<file path="src/rtl/demux_pkg.sv">
// Shared definitions for the 1-to-N stream demultiplexer: mode encodings,
// drop counter width and a constant-evaluable clog2.
package demux_pkg;

  typedef enum logic {
    MODE_ADDR = 1'b0,
    MODE_RR   = 1'b1
  } mode_e;

  localparam int DROP_CNT_W = 8;

  function automatic int clog2(input int value);
    int result;
    int one;
    result = 0;
    one    = 1;
    for (int i = 0; i < 31; i++) begin
      if ((one << i) < value) begin
        result = i + 1;
      end else begin
        result = result;
      end
    end
    return result;
  endfunction

endpackage

</file>
<file path="src/rtl/demux_ch_reg_v.sv">
// One-entry output register for a single demux channel; accepts a load while
// empty or while its current beat is being drained in the same cycle.
module demux_ch_reg_v #(
  parameter int W = 8
) (
  input  logic         i_clk,
  input  logic         i_rst,
  input  logic         i_load,
  input  logic [W-1:0] i_data,
  input  logic         i_ready,
  output logic         o_valid,
  output logic [W-1:0] o_data,
  output logic         o_can_load
);

  logic         r_valid;
  logic [W-1:0] r_data;

  assign o_can_load = ~r_valid | i_ready;
  assign o_valid    = r_valid;
  assign o_data     = r_data;

  // Load has priority over drain so a same-cycle drain+load keeps the entry full.
  always_ff @(posedge i_clk) begin
    if (i_rst) begin
      r_valid <= 1'b0;
      r_data  <= '0;
    end else if (i_load) begin
      r_valid <= 1'b1;
      r_data  <= i_data;
    end else if (i_ready) begin
      r_valid <= 1'b0;
    end else begin
      r_valid <= r_valid;
    end
  end

endmodule

</file>
<file path="src/rtl/demux_1_n_stream_v.sv">
// 1-to-N valid/ready stream demultiplexer with addressed and strict round-robin
// steering; illegal addressed selects are dropped and counted.
module demux_1_n_stream_v
  import demux_pkg::*;
#(
  parameter  int N_CH  = 4,
  parameter  int W     = 8,
  localparam int SEL_W = clog2(N_CH)
) (
  input  logic              i_clk,
  input  logic              i_rst,
  input  logic              i_mode,
  input  logic              i_valid,
  output logic              o_ready,
  input  logic [W-1:0]      i_data,
  input  logic [SEL_W-1:0]  i_sel,
  output logic [N_CH-1:0]   o_valid,
  input  logic [N_CH-1:0]   i_ready,
  output logic [N_CH*W-1:0] o_data,
  output logic              o_err,
  output logic [DROP_CNT_W-1:0] o_drop_cnt
);

  localparam logic [SEL_W:0]   NCH_L   = (SEL_W + 1)'(N_CH);
  localparam logic [SEL_W-1:0] LAST_CH = SEL_W'(N_CH - 1);

  logic [SEL_W-1:0]      r_rr_ptr;
  logic                  r_err;
  logic [DROP_CNT_W-1:0] r_drop_cnt;

  logic                  w_rr_mode;
  logic [SEL_W-1:0]      w_target;
  logic                  w_illegal;
  logic                  w_tgt_open;
  logic                  w_accept;
  logic [N_CH-1:0]       w_can_load;
  logic [N_CH-1:0]       w_load;

  assign w_rr_mode = (mode_e'(i_mode) == MODE_RR);
  assign w_target  = w_rr_mode ? r_rr_ptr : i_sel;
  assign w_illegal = ~w_rr_mode & ({1'b0, i_sel} >= NCH_L);
  assign o_ready   = ~i_rst & (w_illegal | w_tgt_open);
  assign w_accept  = i_valid & o_ready;
  assign o_err      = r_err;
  assign o_drop_cnt = r_drop_cnt;

  // Steering: decode the target channel into its readiness and a load strobe.
  always_comb begin
    w_tgt_open = 1'b0;
    w_load     = '0;
    for (int k = 0; k < N_CH; k++) begin
      if (w_target == SEL_W'(k)) begin
        w_tgt_open = w_can_load[k];
        w_load[k]  = i_valid & ~i_rst & ~w_illegal & w_can_load[k];
      end else begin
        w_load[k]  = 1'b0;
      end
    end
  end

  // Round-robin pointer advances only on accepted beats, so a stalled channel blocks.
  always_ff @(posedge i_clk) begin
    if (i_rst) begin
      r_rr_ptr   <= '0;
      r_err      <= 1'b0;
      r_drop_cnt <= '0;
    end else begin
      r_err <= w_accept & w_illegal;
      if (w_accept && w_illegal && (r_drop_cnt != {DROP_CNT_W{1'b1}})) begin
        r_drop_cnt <= r_drop_cnt + DROP_CNT_W'(1);
      end else begin
        r_drop_cnt <= r_drop_cnt;
      end
      if (w_accept && w_rr_mode) begin
        r_rr_ptr <= (r_rr_ptr == LAST_CH) ? '0 : r_rr_ptr + SEL_W'(1);
      end else begin
        r_rr_ptr <= r_rr_ptr;
      end
    end
  end

  for (genvar k = 0; k < N_CH; k++) begin : g_ch
    demux_ch_reg_v #(.W(W)) u_ch (
      .i_clk      (i_clk),
      .i_rst      (i_rst),
      .i_load     (w_load[k]),
      .i_data     (i_data),
      .i_ready    (i_ready[k]),
      .o_valid    (o_valid[k]),
      .o_data     (o_data[k*W +: W]),
      .o_can_load (w_can_load[k])
    );
  end

endmodule

</file>
<file path="config.mk">
export PLATFORM = asap7
export DESIGN_NAME = demux_1_n_stream_v
export DESIGN_NICKNAME = d
export VERILOG_FILES = /design/src/rtl/demux_pkg.sv /design/src/rtl/demux_ch_reg_v.sv /design/src/rtl/demux_1_n_stream_v.sv
export SDC_FILE = /design/constraint.sdc
export NUM_CORES = 1
export LEC_CHECK = 0
export ABC_AREA = 1
export BUFFER_PORTS_ARGS = -buffer_cell BUFx4_ASAP7_75t_R
export CORE_ASPECT_RATIO = 1.4
export CORE_UTILIZATION = 45
export CORNER = WC
export CTS_CLUSTER_DIAMETER = 15
export DETAILED_ROUTE_END_ITERATION = 8
export HOLD_SLACK_MARGIN = 3.0
export PLACE_DENSITY = 0.7
export SYNTH_ARGS = -nofsm -noshare
export SYNTH_HDL_FRONTEND = slang
export SYNTH_HIERARCHICAL = 1
export SYNTH_MINIMUM_KEEP_SIZE = 0
export SYNTH_SLANG_ARGS = --single-unit
</file>
<file path="constraint.sdc">
# times in ps, capacitances in fF
create_clock -name i_clk -period 610 [get_ports i_clk]
set_input_delay 61 -clock i_clk [delete_from_list [all_inputs] [get_ports i_clk]]
set_output_delay 61 -clock i_clk [all_outputs]
set_load 0.5 [all_outputs]
</file>
==> results of run 1 <==
[state kept, by name (all words and copies together), names as in the netlist]
name,count
r_rr_ptr,2
g_ch.u_ch/o_data,32
g_ch.u_ch/o_valid,4
[layout by cell type, fill, tap and decap left out]
cell and count:
NOR2x2 3, INVx2 6, NAND2x1 38, INVx4 1, BUFx2 10, INVx1 13, CKINVDCx16 4, NAND2x2 37
TIELOx1 9, BUFx4 54, OAI21x1 4, BUFx4f 3, AND3x1 4, DFFHQNx1 38, INVx3 4, INVx8 28
AND2x2 1, AOI21x1 43, AND2x4 1, NOR2x1 1
[Yosys cell counts, drive strengths merged]
cell type / instances / area share
TIELO: 1 / 0.0012
BUF: 17 / 0.056
NOR2: 4 / 0.015
DFFHQN: 38 / 0.31
AND3: 4 / 0.0098
NAND2: 75 / 0.25
INV: 52 / 0.15
AND2: 2 / 0.0066
OAI21: 4 / 0.013
AOI21: 43 / 0.14
CKINVDC: 4 / 0.049
[worst register-to-register path: cells and delay by family, from the launching register on]
kind | cells | stage delay (ps)
AOI/OAI and AO/OA | 2 | 53
DFF | 1 | 93
buffers and inverters | 3 | 153
and+or+nand+nor | 2 | 69
[worst max path at each step]
stage	from	end	slack [ps]	cells past startpoint
finish	r_rr_ptr[0]	o_ready	154	7
global route	r_rr_ptr[0]	o_ready	133	7
CTS	r_rr_ptr[0]	o_ready	150	7
detailed placement	i_rst	g_ch[0].u_ch/o_data[1]	157	9
global placement	i_rst	g_ch[0].u_ch/o_data[7]	161	9
floorplan	r_rr_ptr[0]	g_ch[3].u_ch/o_data[0]	290	7
[through the flow]
stage | area (µm²) | total power, mW | hold slack [ps]
floorplan | 35.9 | 0.0784 | 72.0
global placement | 42.0 | 0.0840 | 103
detailed placement | 42.0 | 0.0841 | 104
CTS | 42.7 | 0.115 | 19.5
global route | 42.7 | 0.117 | 16.0
finish | 42.7 | 0.114 | 22.3
[area by class of cell]
type,instances,share of cell area
Clock buffer,8,0.0167
Inverter,56,0.167
Multi-Input combinational cell,132,0.358
Sequential cell,38,0.259
Tap cell,76,0.0519
Tie cell,9,0.00922
Timing Repair Buffer,59,0.138
[cell families (layout without fill, tap and decap cells)]
kind of cell           after synthesis  in the layout  synth area share
AO/OA/AOI/OAI                       47             47             0.154
AND/OR/NAND/NOR                     85             85             0.276
buffers and inverters               73            123             0.257
flip-flops                          38             38             0.312
other                                1              9           0.00123
[report_power, final]
part           internal, mW  leakage [nW]  switching, mW  total (mW)
combinational       0.00817           637         0.0112      0.0201
sequential           0.0595          96.7        0.00173      0.0613
clock                0.0135          10.4         0.0187      0.0322
total                0.0811           744         0.0317       0.114
[metal layers]
layer,part of all wire,vias to the layer above,wire (µm),track usage
M7,0,-,0,0
M2,0.35,973,191,0.118
M6,0,0,0,0
M3,0.50,83,270,0.128
M4,0.070,40,38,0.0255
M1,-,813,-,-
M5,0.076,0,41,0.0310
==> flow_summary.toml, run 1 <==
[clocking]
clock_path_buffers = 2
clk_latency_ps = 79
ctsResizeCount = 0
clk_pin_slew_worst_paths_ps = 53
cts_buffers = 5
hold_buffers = 0
htreeDepth = 2
clock_sinks = 38
cts_root_buf = "BUFx2"
cts_setup_buffers = 0
cts_tree = "done"

[global_routing]
grt_pass1_vias = 1945
grt_pass1_wl_um = 900
grt_max_degree = 22
grt_usage = 0.0617
overflow = 0

[placed_design]
port_buffers = 54
place_inst = 370
pre_cts_ws_ps = 157
place.gp.congestion = 0.498
dp_hpwl_um = 454

[critical_path]
worstPathRequired_ps = 549
r2r_cells = 7
slowest_delay_ps = 93
reg2reg_from = "r_rr_ptr[0]"
startpoint_type = "register"
r2r_end = "g_ch[3].u_ch/o_valid"
cpMaxStageDelayCell = "DFFHQNx1"
crit_arrival_ps = 395
crit_chain = "INVx1 > NAND2x1 > AOI21x1 > OAI21x1 > NAND2x2 > AND2x2 > BUFx4"
crit_fanout = 3
cp_top_family = "flip-flops"
critPathBufInv = 2
ff2ff_setup_slack_ps = 217
endpoint_kind = "output pin"
path_class = "register to output pin"

[finish]
syn_to_final_growth_pct = 20.1
final_util = 0.559
fill_cells = 397
seq_area_um2 = 11.1
multiInputGateArea_um2 = 15.3
final_cells = 378
nets = 319
diodes = 0
layout-drive-gt1-share = 0.503

[route]
wl_per_cell_um = 1.43
num_vias = 1909
vias_per_cell = 5.05
drc = 0
first_pass_iters = 2
ant_nets = 0
drt_iter0_drc = 7
wl_um = 542

[die]
die-area_um2 = 119
die_h_um = 12.5
core_area_um2 = 76.5
start_util = 0.465
io_pins = 64
dieWidth_um = 9.51
rows = 38

[timing]
setup_violations = 0
worst_clock_skew_ps = 6.91
rsz0062_at_grt = "no"
fin_tns_setup_ps = 0
min_period_ps = 456
setup_ws_ps = 154
worst_pin_slew_ps = 199
hold_violations = 0
finalMaxSlewViolations = 0
fmax_mhz = 2190
fin_crit_sh = 0.747
slew_headroom = 0.379

[yosys]
syn_area_um2 = 35.6
synth-seq-cells = 38
syn-instance-count = 244
synth.distinct_cells = 19
ys_warn_count = 36
syn_area_per_cell_um2 = 0.146
ys_seq_area_frac = 0.312

[status]
status = "complete, no violations"

[worst_hold_path]
worst_hold_path_type = "input pin to register"
hold_end = "g_ch[3].u_ch/o_valid"
hp-start = "i_ready[3]"
min_path_cells = 4

[job]
maxCapViolations = 0

[power]
leakagePower_nw = 744
power.density_nw_per_um2 = 2660
peakVddDrop_mv = 1.05
Note: power is estimated with default switching activity, not from simulation.
==> run 2, diff against run 1 <==
--- a/config.mk
+++ b/config.mk
@@ -13,7 +13,7 @@
 export CTS_CLUSTER_DIAMETER = 15
 export DETAILED_ROUTE_END_ITERATION = 8
 export HOLD_SLACK_MARGIN = 3.0
-export PLACE_DENSITY = 0.7
+export PLACE_DENSITY = 0.72
 export SYNTH_ARGS = -nofsm -noshare
 export SYNTH_HDL_FRONTEND = slang
 export SYNTH_HIERARCHICAL = 1
==> constraint.sdc (replaced) <==
# times in ps, capacitances in fF
create_clock -name i_clk -period 410 [get_ports i_clk]
set_input_delay 41 -clock i_clk [delete_from_list [all_inputs] [get_ports i_clk]]
set_output_delay 41 -clock i_clk [all_outputs]
set_load 0.5 [all_outputs]
==> flow_summary.toml, run 2 (synthesized netlist as in run 1, its figures left out) <==
[status]
status = "complete, no violations"

[clocking]
cts_buffers = 5
htreeDepth = 2
cts_root_buf = "BUFx2"
clock_path_buffers = 2
clock_sinks = 38
clk_latency_ps = 79
clk_pin_slew_worst_paths_ps = 52
cts_tree = "done"

[die]
core_area_um2 = 76.5
start_util = 0.465
die-area_um2 = 119
io_pins = 64
dieWidth_um = 9.51
rows = 38
die_h_um = 12.5

[timing]
whs_ps = 8.25
fin_crit_sh = 0.963
worst_pin_slew_ps = 236
rsz0062_at_grt = "yes"
worst_clock_skew_ps = 8.18
setup_ws_ps = 15.3
slew_headroom = 0.264
fin_tns_setup_ps = 0
setup_violations = 0
fmax_mhz = 2530
min_period_ps = 395
finalMaxSlewViolations = 0
hold_violations = 0

[route]
num_vias = 1996
wl_um = 548
first_pass_iters = 3
drc = 0
wl_per_cell_um = 1.38
drt_iter0_drc = 24
vias_per_cell = 5.03
ant_nets = 0

[finish]
finish.instance_area_um2 = 44.3
diodes = 0
largest_register_ffs = 32
nets = 339
final_common_cell = "BUFx4"
syn_to_final_growth_pct = 24.5
fill_cells = 436
final_cell_mix = "BUFx4 (53), AOI21x1 (43), NAND2x2 (38), DFFHQNx1 (38), NAND2x1 (37)"
final_util = 0.579
layout-drive-gt1-share = 0.548
final_cells = 397

[critical_path]
critPathBufInv = 3
r2r_cells = 8
crit_chain = "INVx2 > NAND2x2 > INVx2 > AOI21x1 > OAI21x1 > NAND2x2 > AND2x4 > BUFx6f"
cpMaxStageDelayCell = "DFFHQNx1"
critical_path_cell_count = 8
endpoint_kind = "output pin"
cp_top_family = "flip-flops"
crit_arrival_ps = 354
startpoint_type = "register"
slowest_delay_ps = 89
path_class = "register to output pin"
crit_fanout = 2
worstPathRequired_ps = 369

[power]
peakVddDrop_mv = 1.13
comb_power_share = 0.201
p_int_uw = 116
p_seq_frac = 0.559
pwr-share-clk = 0.241
p_sw_uw = 46.1
finalPower_uw = 163
swShare = 0.282
power.density_nw_per_um2 = 3690
leakagePower_nw = 777

[global_routing]
grt_pass1_wl_um = 902
overflow = 0
grt_pass1_vias = 2065
grt_max_degree = 37
grt_usage = 0.0618

[placed_design]
pre_cts_ws_ps = 50.6
place_inst = 370
place.gp.congestion = 0.520
dp_hpwl_um = 433
place_area_um2 = 42.1
port_buffers = 54

[worst_hold_path]
worst_hold_path_type = "input pin to register"
min_path_cells = 3

[job]
maxCapViolations = 0
-- run 2: path summary, 6_finish.rpt --
kind | start | to | slack, ps
worst max-delay path | g_ch[1].u_ch/o_valid | o_ready | 15
worst min-delay path | i_data[0] | g_ch[1].u_ch/o_data[0] | 8
worst max register to register | r_rr_ptr[0] | g_ch[3].u_ch/o_valid | 37
worst min register to register | g_ch[1].u_ch/o_valid | g_ch[1].u_ch/o_valid | 102
-- run 2: tightest hold or removal path, delay by kind of cell --
kind | cells | cell delay, ps
AO/OA/AOI/OAI | 1 | 15
buffers and inverters | 1 | 40
AND/OR/NAND/NOR | 1 | 19
-- run 2: metal layers --
layer / track usage / wire (µm)
M2: 0.108 / 180
M3: 0.136 / 282
M4: 0.0265 / 44
M5: 0.0317 / 41
M6: 0 / 0
M7: 0 / 0
-- run 2: timing repair --
| action | CTS | global route |
|---|---|---|
| hold buffers | 2 | 5 |
| setup endpoints to repair | 1 | 1 |
| setup buffers | 8 | 5 |
| resized for setup | 7 | 1 |
| pin swaps | 5 | 9 |
| endpoints found under the hold margin | 2 | 16 |
-- run 2: cell type report --
type                       instances  area (µm²)  area share
inverter                          56        7.19       0.162
multi-input combinational        132        15.4       0.348
sequential                        38        11.1       0.250
timing repair buffer              79        7.45       0.168
tap                               76        2.22      0.0501
clock buffer                       7       0.510      0.0115
tie                                9       0.394     0.00889
-- run 2: power by group through the flow --
stage	registers, mW	clock network [mW]	logic, mW
finish	0.0912	0.0393	0.0328
global route	0.0913	0.0433	0.0346
CTS	0.0912	0.0407	0.0317
detailed placement	0.0950	0	0.0299
global placement	0.0950	0	0.0298
floorplan	0.0950	0	0.0214
